[config.mk]
export PLATFORM = ihp-sg13g2
export DESIGN_NAME = mem_block_mover
export DESIGN_NICKNAME = d
export VERILOG_FILES = /design/src/rtl/mem_block_mover_pkg.sv /design/src/rtl/mem_block_mover.sv
export SDC_FILE = /design/constraint.sdc
export NUM_CORES = 1
export LEC_CHECK = 0
export CORE_MARGIN = 20
export CORE_UTILIZATION = 55
export CTS_BUF_LIST = sg13g2_buf_8
export DETAILED_ROUTE_END_ITERATION = 12
export DONT_BUFFER_PORTS = 1
export PLACE_DENSITY = 0.78
export SYNTH_ARGS = -nofsm -noshare
export SYNTH_HDL_FRONTEND = slang
export SYNTH_SLANG_ARGS = --single-unit
[constraint.sdc]
create_clock -name clk -period 1.3 [get_ports clk]
set_clock_uncertainty 0.05 [all_clocks]
set_input_delay 0.13 -clock clk [delete_from_list [all_inputs] [get_ports clk]]
set_output_delay 0.13 -clock clk [all_outputs]
set_load 0.02 [all_outputs]
[src/rtl/mem_block_mover_pkg.sv]
// Shared state encodings, mode constants and address helpers for the block mover.
package mem_block_mover_pkg;

   localparam int MBM_ADDR_WIDTH = 30;

   typedef enum logic [2:0] {
      MBM_IDLE  = 3'd0,
      MBM_REQ   = 3'd1,
      MBM_READ  = 3'd2,
      MBM_WRITE = 3'd3,
      MBM_DONE  = 3'd4
   } mbm_state_e;

   localparam logic MBM_COPY = 1'b0;
   localparam logic MBM_FILL = 1'b1;

   // Word addresses wrap naturally at the top of the 30-bit space.
   function automatic logic [MBM_ADDR_WIDTH-1:0] mbm_next_addr(
      input logic [MBM_ADDR_WIDTH-1:0] addr
   );
      return addr + MBM_ADDR_WIDTH'(1);
   endfunction

endpackage

[src/rtl/mem_block_mover.sv]
// Bus-initiating copy/fill engine for the word-addressed single-port Memory bus.
// Control and status are registered; bus outputs follow state and the live grant.
module mem_block_mover
   import mem_block_mover_pkg::*;
#(
   parameter int DATA_BIT_WIDTH = 32,
   parameter int LEN_BIT_WIDTH  = 16
) (
   input  logic                      clk,
   input  logic                      reset,
   input  logic                      start,
   input  logic                      mode,
   input  logic [MBM_ADDR_WIDTH-1:0] src,
   input  logic [MBM_ADDR_WIDTH-1:0] dst,
   input  logic [LEN_BIT_WIDTH-1:0]  len,
   input  logic [DATA_BIT_WIDTH-1:0] fill_value,
   output logic                      busy,
   output logic                      done,
   output logic                      bus_req,
   input  logic                      bus_gnt,
   output logic [MBM_ADDR_WIDTH-1:0] mem_addr,
   output logic                      mem_en_write,
   output logic [DATA_BIT_WIDTH-1:0] mem_wdata,
   input  logic [DATA_BIT_WIDTH-1:0] mem_rdata
);

   mbm_state_e                r_state;
   logic                      r_mode;
   logic [MBM_ADDR_WIDTH-1:0] r_src;
   logic [MBM_ADDR_WIDTH-1:0] r_dst;
   logic [LEN_BIT_WIDTH-1:0]  r_remain;
   logic [DATA_BIT_WIDTH-1:0] r_fill;
   logic [DATA_BIT_WIDTH-1:0] r_buf;
   logic                      r_busy;
   logic                      r_done;
   logic                      r_busReq;

   logic w_readActive;
   logic w_writeActive;

   always_ff @(posedge clk) begin
      if (reset) begin
         r_state  <= MBM_IDLE;
         r_mode   <= MBM_COPY;
         r_src    <= '0;
         r_dst    <= '0;
         r_remain <= '0;
         r_fill   <= '0;
         r_buf    <= '0;
         r_busy   <= 1'b0;
         r_done   <= 1'b0;
         r_busReq <= 1'b0;
      end else begin
         case (r_state)
            MBM_IDLE: begin
               if (start) begin
                  r_mode   <= mode;
                  r_src    <= src;
                  r_dst    <= dst;
                  r_remain <= len;
                  r_fill   <= fill_value;
                  r_busy   <= 1'b1;
                  if (len == '0) begin
                     r_state <= MBM_DONE;
                  end else begin
                     r_state  <= MBM_REQ;
                     r_busReq <= 1'b1;
                  end
               end
            end

            MBM_REQ: begin
               if (bus_gnt) begin
                  r_state <= (r_mode == MBM_FILL) ? MBM_WRITE : MBM_READ;
               end
            end

            MBM_READ: begin
               if (bus_gnt) begin
                  r_buf   <= mem_rdata;
                  r_state <= MBM_WRITE;
               end
            end

            MBM_WRITE: begin
               if (bus_gnt) begin
                  r_src    <= mbm_next_addr(r_src);
                  r_dst    <= mbm_next_addr(r_dst);
                  r_remain <= r_remain - LEN_BIT_WIDTH'(1);
                  if (r_remain == LEN_BIT_WIDTH'(1)) begin
                     r_state  <= MBM_DONE;
                     r_busReq <= 1'b0;
                     r_done   <= 1'b1;
                  end else if (r_mode == MBM_COPY) begin
                     r_state <= MBM_READ;
                  end
               end
            end

            // A zero-length command arrives here with done still low, so it
            // spends one extra cycle raising the pulse before returning to idle.
            MBM_DONE: begin
               if (r_done) begin
                  r_done  <= 1'b0;
                  r_busy  <= 1'b0;
                  r_state <= MBM_IDLE;
               end else begin
                  r_done <= 1'b1;
               end
            end

            default: begin
               r_state  <= MBM_IDLE;
               r_busy   <= 1'b0;
               r_done   <= 1'b0;
               r_busReq <= 1'b0;
            end
         endcase
      end
   end

   assign w_readActive  = (r_state == MBM_READ)  && bus_gnt;
   assign w_writeActive = (r_state == MBM_WRITE) && bus_gnt;

   // The bus is only driven while granted; otherwise it sits at the idle value.
   always_comb begin
      mem_addr     = '0;
      mem_en_write = 1'b0;
      mem_wdata    = '0;
      if (w_readActive) begin
         mem_addr = r_src;
      end else if (w_writeActive) begin
         mem_addr     = r_dst;
         mem_en_write = 1'b1;
         mem_wdata    = (r_mode == MBM_FILL) ? r_fill : r_buf;
      end
   end

   assign busy    = r_busy;
   assign done    = r_done;
   assign bus_req = r_busReq;

endmodule

# Word level (Yosys, flattened, before mapping)
# Cells that the tools add are included.
# word_totals
reg_bits,147
in_bits,145
out_inout_bits,66
elab_cells,82
# classes
addsub,3
n_eq_ne,13
muxes,38
bitwise_logic,3
reduce_logical,15
# op_table
op,n
2-to-1 mux 30 bit,6
one-hot mux 30 bit (2 select lines),2
2-to-1 mux 32 bit,3
adder 30 x 1 -> 30 bit (second input constant),2
2-to-1 mux 16 bit,2
one-hot mux 16 bit (2 select lines),1
2-to-1 mux 3 bit,8
equality test 16 x 1 -> 1 bit (second input constant),1
zero test 16 bit,1
subtractor 16 x 1 -> 16 bit (second input constant),1
one-hot mux 3 bit (5 select lines),1
!= test 2 bit (second input constant),7
2-to-1 mux 1 bit,12
one-hot mux 1 bit (3 select lines),3
AND reduction 3 bit,3
OR reduction 3 bit,3
equality test 3 x 2 -> 1 bit (second input constant),2
AND reduction 6 bit,1
AND reduction 5 bit,1
AND reduction 2 bit,2
equality test 3 x 1 -> 1 bit (second input constant),1
equality test 3 bit (second input constant),1
zero test 3 bit,1
!= test 3 bit (second input constant),1
3 further kinds,6

# Logic depth before layout (Yosys ltp)
# Gate-level depths: netlist of run 1.
# logic_depth
word_depth,4
mapped_depth,10
depth_no_buf,6

# Worst setup path after synthesis of run 1
# Ideal clock, no wire load.
# synth_path
path_kind,register to register
from,register r_dst[4]
to,register r_dst[19]
setup_time_ns,0.138
t_arrival_ns,1.186
setup_slack_ns,-0.074
stages_incl_launch_ff,9
period_less_slack_ns,1.374
cell_sequence,dfrbpq_1 buf_8 nand4_1 buf_2 or4_1 buf_4 or4_1 a21o_1 a221oi_1
# synth_via
elab_chain_cells,3
# synth_lines
item,line_no,source
"start, declared",mem_block_mover.sv:30,logic [MBM_ADDR_WIDTH-1:0] r_dst;
"start signal, assigned",mem_block_mover.sv:59,r_dst <= dst;
"start signal, assigned",mem_block_mover.sv:88,r_dst <= mbm_next_addr(r_dst);
adder 30 x 1 -> 30 bit,mem_block_mover_pkg.sv:21,return addr + MBM_ADDR_WIDTH'(1);
2-to-1 mux 30 bit,mem_block_mover.sv:86,if (bus_gnt) begin
one-hot mux 30 bit (2 select lines),mem_block_mover.sv:54,case (r_state)
# No other way between the ends. The select of a mux whose other input is x is not followed.
# A chain may end at the register's enable or synchronous reset.

# Worst setup path after layout of run 1
# layout_path
from,register r_mode
to,output mem_wdata[25]
# layout_via
elab_chain_cells,3
# layout_lines
item,line_no,source
"start, declared",mem_block_mover.sv:28,logic r_mode;
"start signal, assigned",mem_block_mover.sv:57,r_mode <= mode;
2-to-1 mux 32 bit,mem_block_mover.sv:135,mem_wdata = (r_mode == MBM_FILL) ? r_fill : r_buf;
2-to-1 mux 32 bit,mem_block_mover.sv:132,end else if (w_writeActive) begin
2-to-1 mux 32 bit,mem_block_mover.sv:130,if (w_readActive) begin
"end, declared",mem_block_mover.sv:23,"output logic [DATA_BIT_WIDTH-1:0] mem_wdata,"
# No other way between the ends.

==> qor.yml, run 1 <==
power:
  cellPowerDensity_mw_per_mm2: 694
  p_int_mw: 12.3
  peakVddDrop_mv: 21.4
  power.total_mw: 17.0
  combPwrFrac_pct: 29.2
  seqPwrFrac_pct: 45.3
  p_switching_mw: 4.62
  switching_share_pct: 27.3
  pwr-share-clk_pct: 25.5
  leakage_nw: 566
yosys:
  ys_ff_latch: 147
  synth_cells: 1227
  synth_xor_area_share_pct: 0
  synth_ff_type: "dfrbpq_1"
  synth_warnings: 1
  synth_comb_area_leader: "simple AND/OR/NAND/NOR gates"
  synth_area_leaders: "dfrbpq_1 43%, a21oi_1 9.0%, nand2_1 7.9%, o21ai_1 4.8%, buf_1 4.1%"
  synth_mux_area_share_pct: 0.645
  yosysTopAreaCellShare_pct: 42.7
  synth_top_area_cell: "dfrbpq_1"
  synth_area_per_cell_um2: 13.8
  synth_compound_area_share_pct: 21.4
  synth.distinct_cells: 32
  yosys.area_share.simple_pct: 26.3
  netlist_area_mm2: 0.0169
  synth-seq-area-share_pct: 42.7
sta:
  final_max_slew_viol_count: 0
  drv_fanout: 1
  hold_viol: 120
  worstMarginPinSlew_ns: 0.314
  hold_ws_ns: -0.158
  setup_violations: 72
  rsz0062_at_grt: "yes"
  period_minus_slack_ns: 1.43
  slew-limit-headroom_pct: 87.5
  worst_slack_ns: -0.128
  finalCritPeriodShare_pct: 110
  fmax_mhz: 700
global_routing:
  antenna_found_initial: 0
  use_metal4_pct: 0.847
  grt_first_pass_wirelength_um: 72000
  grt.total_usage_pct: 13.5
  grt.metal2_usage_pct: 35.0
  grt_max_degree: 128
  grt_pass1_vias: 10226
  grt_busiest_layer: "Metal2"
  metal3_usage_pct: 19.9
  gr-total-overflow: 0
status:
  outcome: "finished, violations left"
  violations: "negative hold slack, max-fanout violations, negative setup slack"
place:
  dpl.hpwl_um: 33600
  pre_cts_ws_ns: -0.0746
  placed_cell_area_mm2: 0.0194
  gp_congestion: 0.549
  portBuffers: 0
finish:
  final_cell_mix: "179 x nand2_1, 162 x a21oi_1, 147 x tiehi, 145 x buf_1, 135 x dfrbpq_1"
  fin_util_pct: 82.2
  fin_nets: 1833
  antenna_cells: 0
  fill_cells: 1076
  multi_input_area_mm2: 0.00867
  drive_above_1_share_pct: 20.8
  area_delta_synth_final_pct: 44.8
  finalInstanceArea_mm2: 0.0244
  regArea_mm2: 0.00722
  layout_commonest_cell: "nand2_1"
cts:
  root_buffer: "buf_8"
  cts-htree-levels: 5
  cts_buffer_depth: 3
  cts_tree: "done"
  numCtsBuffers: 49
  clock_latency_ns: 0.30
  clock-sinks: 147
  clk_pin_slew_ns: 0.03
critical_path:
  critical_path.startpoint_type: "register"
  endpoint_kind: "output port"
  worstSetupPathType: "reg2out"
  crit_arrival_ns: 1.25
  crit_fanout: 7
  worstPathRequired_ns: 1.12
route:
  ant_nets: 0
  drt-wirelength-per-cell_um: 30.8
  via_per_inst: 6.54
  vias: 11109
  drtPass1Iterations: 5
  drcViolationCount: 0
  drt_iter0_drc: 1056
  wl_um: 52400
die:
  core_area_mm2: 0.0297
  taps: 0
  fp.dieW_um: 215
  fp.dieH_um: 215
  row_count: 45
  io_pins: 211
  die-area_mm2: 0.0463
  initial_utilization_pct: 56.8
min_path:
  hold_class: "in2reg"
job:
  cap_violations: 0
-- cells by family after synthesis --
logic type	Yosys count
AND/OR/NAND/NOR	517
flip-flops	147
AO/OA/AOI/OAI	363
buffers and inverters	193
other	1
multiplexers	6
-- critical path, stage by stage (launching register included) --
cell and delay, ns:
dfrbpq_2 0.24, buf_8 0.11, buf_1 0.17, nor2b_1 0.08
a21oi_1 0.15, nor2_2 0.10, buf_8 0.10
-- cell type report --
cell class,count,share of cell area (%)
multi-input cells,886,35.5
tie cells,147,4.37
flip-flops and latches,147,29.6
clock buffers,49,4.73
clock inverters,13,0.290
repair buffers,399,23.9
inverters,58,1.64
-- metal layers --
layer	share of wire [%]	routed length, µm	up-vias
Metal3	39	20600	798
Metal4	9.4	4910	22
Metal5	0.26	138	-
Metal2	51	26700	5157
Metal1	-	-	5132
-- sequential cells by signal (all words and copies together), names as in the netlist --
register	count
r_dst	30
r_fill	32
bus_req	1
busy	1
r_remain	16
r_src	30
done	1
r_buf	32
r_state	3
r_mode	1
-- metrics by stage --
step / hold WS (ns) / TNS [ns] / instances
floorplan: 0.186 / -0.135 / 1373
global placement: 0.174 / -0.0520 / 1509
detailed placement: 0.176 / -1.03 / 1509
CTS: -0.146 / -1.40 / 1667
global route: -0.166 / -10.92 / 1699
finish: -0.158 / -2.73 / 1699
-- synth_stat cells, drive strengths merged, types with 10 or more instances --
library cell and n:
a21o 31, a21oi 169, a221oi 20, a22oi 53
and2 32, and3 10, and4 11, buf 135
dfrbpq 147, inv 58, nand2 184, nand2b 13
nand3 25, nand4 16, nor2 93, nor2b 42
nor3 39, nor4 30, o21ai 90, or2 11
-- what timing repair did --
action / CTS / global route
endpoints found under the setup margin: 93 / 193
setup buffers: 13 / 29
resized for setup: 120 / 182
pin swaps: 48 / 80
hold endpoints to repair: 140 / 120
hold buffers: 83 / 4
-- power groups by stage --
stage	Clock (mW)	Sequential, mW	Combinational, mW
after detailed placement	0	7.69	3.81
after global routing	4.54	7.74	5.32
after CTS	4.30	7.64	4.20
after floorplan	0	7.56	2.49
after global placement	0	7.66	3.71
final	4.33	7.69	4.95
-- worst paths after layout --
check,from,end,slack [ns],cells past startpoint
max,r_mode,mem_wdata[25],-0.13,6
min,reset,r_fill[1],-0.16,1
max reg2reg,r_dst[1],r_dst[26],-0.13,8
min reg2reg,r_buf[10],r_buf[10],0.25,2
Power figures use the tool's default switching activity.
==> run 2, diff against run 1 <==
--- a/config.mk
+++ b/config.mk
@@ -5,7 +5,8 @@
 export SDC_FILE = /design/constraint.sdc
 export NUM_CORES = 1
 export LEC_CHECK = 0
-export CORE_MARGIN = 20
+export CAP_MARGIN = 15
+export CORE_MARGIN = 25
 export CORE_UTILIZATION = 55
 export CTS_BUF_LIST = sg13g2_buf_8
 export DETAILED_ROUTE_END_ITERATION = 12
==> run 2 against run 1 <==
  * The flow still finishes with violations (negative hold slack, max-fanout violations, negative setup slack)
  * Hold slack worse by 0.0098 ns
  * Utilization is 3.4 points lower
  * First-iteration DRC count is 10% lower
  * Sequential share of layout area is 1.3 points higher
  * Combinational power is 3% lower
  * Critical path depth stayed put
  * Global-route usage is 1.3 points lower
  * Total power is 1.2% lower
  * Worst setup slack better by 0.027 ns
==> qor.yml, run 2 (synthesis gave the netlist of run 1 again) <==
place:
  gp_congestion: 0.566
  dpl.hpwl_um: 34500
  placed_cells: 1500
  portBuffers: 0
critical_path:
  crit_arrival_ns: 1.50
  crit_fanout: 6
  worstPathRequired_ns: 1.40
  worstSetupPathType: "reg2reg"
  critical_path.startpoint_type: "register"
  endpoint_kind: "register"
min_path:
  hold_class: "in2reg"
global_routing:
  grt_pass1_vias: 10108
  grt.total_usage_pct: 12.2
  antenna_found_initial: 0
  grt_first_pass_wirelength_um: 72100
  grt_max_degree: 128
  gr-total-overflow: 0
sta:
  period_minus_slack_ns: 1.40
  final_max_slew_viol_count: 0
  hold_viol: 118
  worst_slack_ns: -0.101
  rsz0062_at_grt: "yes"
  hold_ws_ns: -0.168
  slew-limit-headroom_pct: 88.7
  finalCritPeriodShare_pct: 108
  drv_fanout: 1
  worstMarginPinSlew_ns: 0.284
  fmax_mhz: 714
  setup_violations: 48
finish:
  antenna_cells: 0
  final_cell_mix: "174 x nand2_1, 164 x a21oi_1, 151 x buf_1, 147 x tiehi, 135 x dfrbpq_1"
  fin_nets: 1835
  final-instance-count-excl-fill: 1701
  layout_commonest_cell: "nand2_1"
  reg_top3: "r_buf: 32 flops, r_fill: 32 flops"
  drive_above_1_share_pct: 18.3
  area_delta_synth_final_pct: 38.7
cts:
  cts_buffer_depth: 3
  numCtsBuffers: 49
  clk_pin_slew_ns: 0.03
  cts_tree: "done"
  cts-htree-levels: 5
  clock-sinks: 147
  clock_latency_ns: 0.31
  root_buffer: "buf_8"
route:
  drt_iter0_drc: 949
  ant_nets: 0
  wl_um: 49900
  vias: 10619
  drtPass1Iterations: 5
  via_per_inst: 6.24
  drcViolationCount: 0
  drt-wirelength-per-cell_um: 29.4
job:
  cap_violations: 0
die:
  row_count: 45
  fp.dieW_um: 225
  initial_utilization_pct: 56.8
  fp.dieH_um: 225
  core_area_mm2: 0.0297
  die-area_mm2: 0.0507
  taps: 0
  io_pins: 211
status:
  outcome: "finished, violations left"
  violations: "negative hold slack, max-fanout violations, negative setup slack"
power:
  peakVddDrop_mv: 15.6
  leakage_nw: 578
  cellPowerDensity_mw_per_mm2: 716
## run 2: cell count changes in the layout (fill, tap and decap cells not counted), moves of 2 or more
| cell | delta |
|---|---|
| buf_8 | -39 |
| nor3_2 | -2 |
| buf_16 | -13 |
| nor3_1 | +2 |
| a21oi_1 | +2 |
| buf_4 | +14 |
| nand2_1 | -5 |
| dlygate4sd3_1 | +9 |
| nor2_1 | +29 |
| a21oi_2 | -2 |
| nand2_2 | +5 |
| buf_1 | +6 |
| nor2_2 | -29 |
| buf_2 | +25 |
## run 2: repair_timing
action	CTS	global route
resized for setup	84	128
hold buffers	95	1
setup endpoints to repair	85	176
hold endpoints to repair	144	117
setup buffers	20	25
cloned	0	0
pin swaps	18	65
## run 2: worst max-delay path, stage by stage, from the launching register on
cell	delay, ns
dfrbpq_2	0.20
nand3_1	0.14
or4_1	0.26
buf_8	0.11
nor3_2	0.15
nand4_1	0.17
a221oi_1	0.18
## run 2: metrics by stage
| stage | setup TNS [ns] | utilization [%] | area, µm² | total power [mW] | setup slack [ns] |
|---|---|---|---|---|---|
| after detailed placement | -0.232 | 64.6 | 19200 | 11.4 | -0.0601 |
| after global routing | -7.46 | 78.8 | 23400 | 17.4 | -0.183 |
| after floorplan | -0.135 | - | 18000 | 10.1 | -0.0663 |
| after CTS | -0.561 | 75.6 | 22500 | 16.0 | -0.0368 |
| final | -0.953 | 78.8 | 23400 | 16.8 | -0.101 |
| after global placement | -0.0536 | 64.6 | 19200 | 11.3 | -0.0327 |
## run 2: layout make-up
| type | instances | area, µm² |
|---|---|---|
| clock buffer | 49 | 1160 |
| clock inverter | 13 | 70.8 |
| tie | 147 | 1070 |
| timing repair buffer | 401 | 4950 |
| multi-input combinational | 886 | 8560 |
| inverter | 58 | 386 |
| fill | 1237 | 6310 |
| sequential | 147 | 7220 |
## run 2: routing by layer
| metal | up-vias | wire length [µm] | share of wire (%) | global-route usage (%) |
|---|---|---|---|---|
| Metal3 | 552 | 20800 | 42 | 18.7 |
| Metal2 | 4932 | 25300 | 51 | 31.0 |
| Metal5 | - | 24 | 0.048 | 0 |
| Metal1 | 5127 | - | - | - |
| Metal4 | 8 | 3790 | 7.6 | 0.660 |
## run 2: power by group
part / switching, mW / internal [mW] / total [mW]
combinational: 2.60 / 2.18 / 4.78
clock: 1.52 / 2.79 / 4.31
sequential: 0.394 / 7.29 / 7.68
total: 4.52 / 12.2 / 16.8
## run 2: worst paths after layout
kind	start	end	slack [ns]	cells after the start
worst max register to register	r_dst[11]	r_dst[25]	-0.10	6
worst min register to register	r_buf[2]	r_buf[2]	0.24	2
worst max-delay path	r_dst[11]	r_dst[25]	-0.10	6
worst min-delay path	reset	r_fill[2]	-0.17	1
==> run 3, diff against run 2 <==
--- a/config.mk
+++ b/config.mk
@@ -7,11 +7,11 @@
 export LEC_CHECK = 0
 export CAP_MARGIN = 15
 export CORE_MARGIN = 25
-export CORE_UTILIZATION = 55
+export CORE_UTILIZATION = 36
 export CTS_BUF_LIST = sg13g2_buf_8
 export DETAILED_ROUTE_END_ITERATION = 12
 export DONT_BUFFER_PORTS = 1
-export PLACE_DENSITY = 0.78
+export PLACE_DENSITY = 0.55
 export SYNTH_ARGS = -nofsm -noshare
 export SYNTH_HDL_FRONTEND = slang
 export SYNTH_SLANG_ARGS = --single-unit
==> run 3 against run 2 <==
  * The run still ends with negative hold slack, max-fanout violations, negative setup slack unresolved
  * Wire length up 2.7%
  * Cell area up 2.7%
  * Register-to-register slack better by 0.06 ns
  * Worst setup slack better by 0.024 ns
  * Hold slack better by 0.16 ns
  * Maximum frequency up 1.7%
  * First-iteration DRC count down 31%
  * Sequential power down 0.7%
  * Utilization down 26 points
  * Clock-buffer cell count unchanged
  * Clock power about the same
  * Total power down 1.5%
  * Critical path type is now reg2out
  * Critical endpoint is now mem_addr[20]
==> qor.yml, run 3 (synthesis gave the netlist of run 1 again) <==
global_routing:
  gr-total-overflow: 0
  grt_max_degree: 128
  antenna_found_initial: 0
  grt.total_usage_pct: 8.94
  grt_pass1_vias: 10251
  grt_first_pass_wirelength_um: 74200
route:
  metal4_length_um: 1730
  vias: 10394
  ant_nets: 0
  wl_um: 51300
  drt-wirelength-per-cell_um: 29.5
  drcViolationCount: 0
  via_per_inst: 5.98
  wirelength_metal2_um: 26200
  wl_metal3_um: 23400
  drtPass1Iterations: 7
  drt_iter0_drc: 655
critical_path:
  crit_family: "buffers and inverters"
  crit_arrival_ns: 1.20
  cpMostUsedCell: "buf_16"
  max_stage_delay_ns: 0.19
  worstPathRequired_ns: 1.12
  crit_buf_inv: 4
  cp_cell_sequence: "nor2b_2, nand2_2, inv_4, buf_16, buf_16, a22oi_1, inv_2"
  critical_path.startpoint_type: "register"
  crit_fanout: 8
  cpMaxStageDelayCell: "dfrbpq_2"
  endpoint_kind: "output port"
  worstSetupPathType: "reg2out"
sta:
  worst_slack_ns: -0.0773
  period_minus_slack_ns: 1.38
  slew-limit-headroom_pct: 65.6
  hold_viol: 5
  drv_fanout: 4
  worstMarginPinSlew_ns: 0.861
  final_max_slew_viol_count: 0
  rsz0062_at_grt: "yes"
  hold_ws_ns: -0.00738
  finalCritPeriodShare_pct: 106
  fmax_mhz: 726
  setup_violations: 73
finish:
  area_delta_synth_final_pct: 42.5
  reg_top3: "r_buf: 32 flops, r_fill: 32 flops"
  fin_nets: 1871
  final_cell_mix: "179 x nand2_1, 168 x buf_1, 167 x a21oi_1, 147 x tiehi, 141 x dfrbpq_1"
  fin_util_pct: 52.6
  layout_commonest_cell: "nand2_1"
  antenna_cells: 0
  drive_above_1_share_pct: 17.7
power:
  cellPowerDensity_mw_per_mm2: 687
  leakage_nw: 1530
  peakVddDrop_mv: 8.74
die:
  initial_utilization_pct: 36.9
  taps: 0
  row_count: 56
  core_area_mm2: 0.0457
  die-area_mm2: 0.0710
  io_pins: 211
  fp.dieW_um: 267
  fp.dieH_um: 267
cts:
  numCtsBuffers: 49
  cts_tree: "done"
  clock-sinks: 147
  clk_pin_slew_ns: 0.03
  cts-htree-levels: 5
  clock_latency_ns: 0.30
  cts_buffer_depth: 3
  root_buffer: "buf_8"
place:
  portBuffers: 0
  gp_congestion: 0.543
  dpl.hpwl_um: 37900
min_path:
  hold_class: "in2reg"
status:
  outcome: "finished, violations left"
  violations: "negative hold slack, max-fanout violations, negative setup slack"
job:
  cap_violations: 0
run 3: cell types whose count changed in the layout (fill, tap and decap cells not counted), sizes merged:
| cell | change |
|---|---|
| buf | +21 |
| dlygate4sd3 | +15 |
run 3: worst register-to-register path, stage by stage (launching register included):
cell	delay (ns)
dfrbpq_2	0.19
buf_2	0.09
buf_1	0.12
nand2_1	0.10
nor2_1	0.14
buf_8	0.13
buf_2	0.12
or3_1	0.10
o21ai_1	0.05
nor4_1	0.10
run 3: cell type report:
type	instances	area, µm²
clock inverter	13	70.8
multi-input combinational	886	8480
clock buffer	49	1160
fill	2598	21700
tie	147	1070
sequential	147	7210
timing repair buffer	437	5680
inverter	58	377
run 3: stage by stage:
stage                     instance area [µm²]  setup slack [ns]  setup TNS, ns  power (mW)  instances
after floorplan                         18000           -0.0663         -0.135        10.1       1373
after detailed placement                19200            -0.121         -0.728        11.4       1508
after global routing                    24000            -0.169         -11.77        17.3       1737
after CTS                               22900           -0.0915          -3.75        16.1       1690
after global placement                  19200           -0.0514         -0.235        11.4       1508
final                                   24000           -0.0773          -2.93        16.5       1737
run 3: power breakdown:
group | total [mW] | internal (mW) | switching (mW)
sequential | 7.63 | 7.27 | 0.359
combinational | 4.55 | 1.99 | 2.56
clock | 4.34 | 2.79 | 1.55
total | 16.5 | 12.0 | 4.47
run 3: final timing paths:
| path | from | to | slack, ns | depth (start not counted) |
|---|---|---|---|---|
| setup / recovery | r_state[0] | mem_addr[20] | -0.08 | 7 |
| hold / removal | reset | r_src[9] | -0.007 | 2 |
| hold reg to reg | r_buf[13] | r_buf[13] | 0.24 | 2 |
| setup reg to reg | r_state[1] | r_dst[24] | -0.04 | 9 |
run 3: what timing repair did:
item	4_1_cts	5_1_grt
setup buffers	27	29
gates resized for setup	124	93
hold buffers	93	20
endpoints found under the hold margin	137	89
setup endpoints to repair	97	174
gates cloned	0	0
pin swaps	44	41
run 3: metal layers:
layer / part of all wire (%) / vias to the layer above / global-route usage [%]
Metal1: - / 5199 / -
Metal5: 0 / - / 0
Metal2: 51 / 4898 / 21.3
Metal3: 46 / 297 / 15.0
Metal4: 3.4 / 0 / 0.107
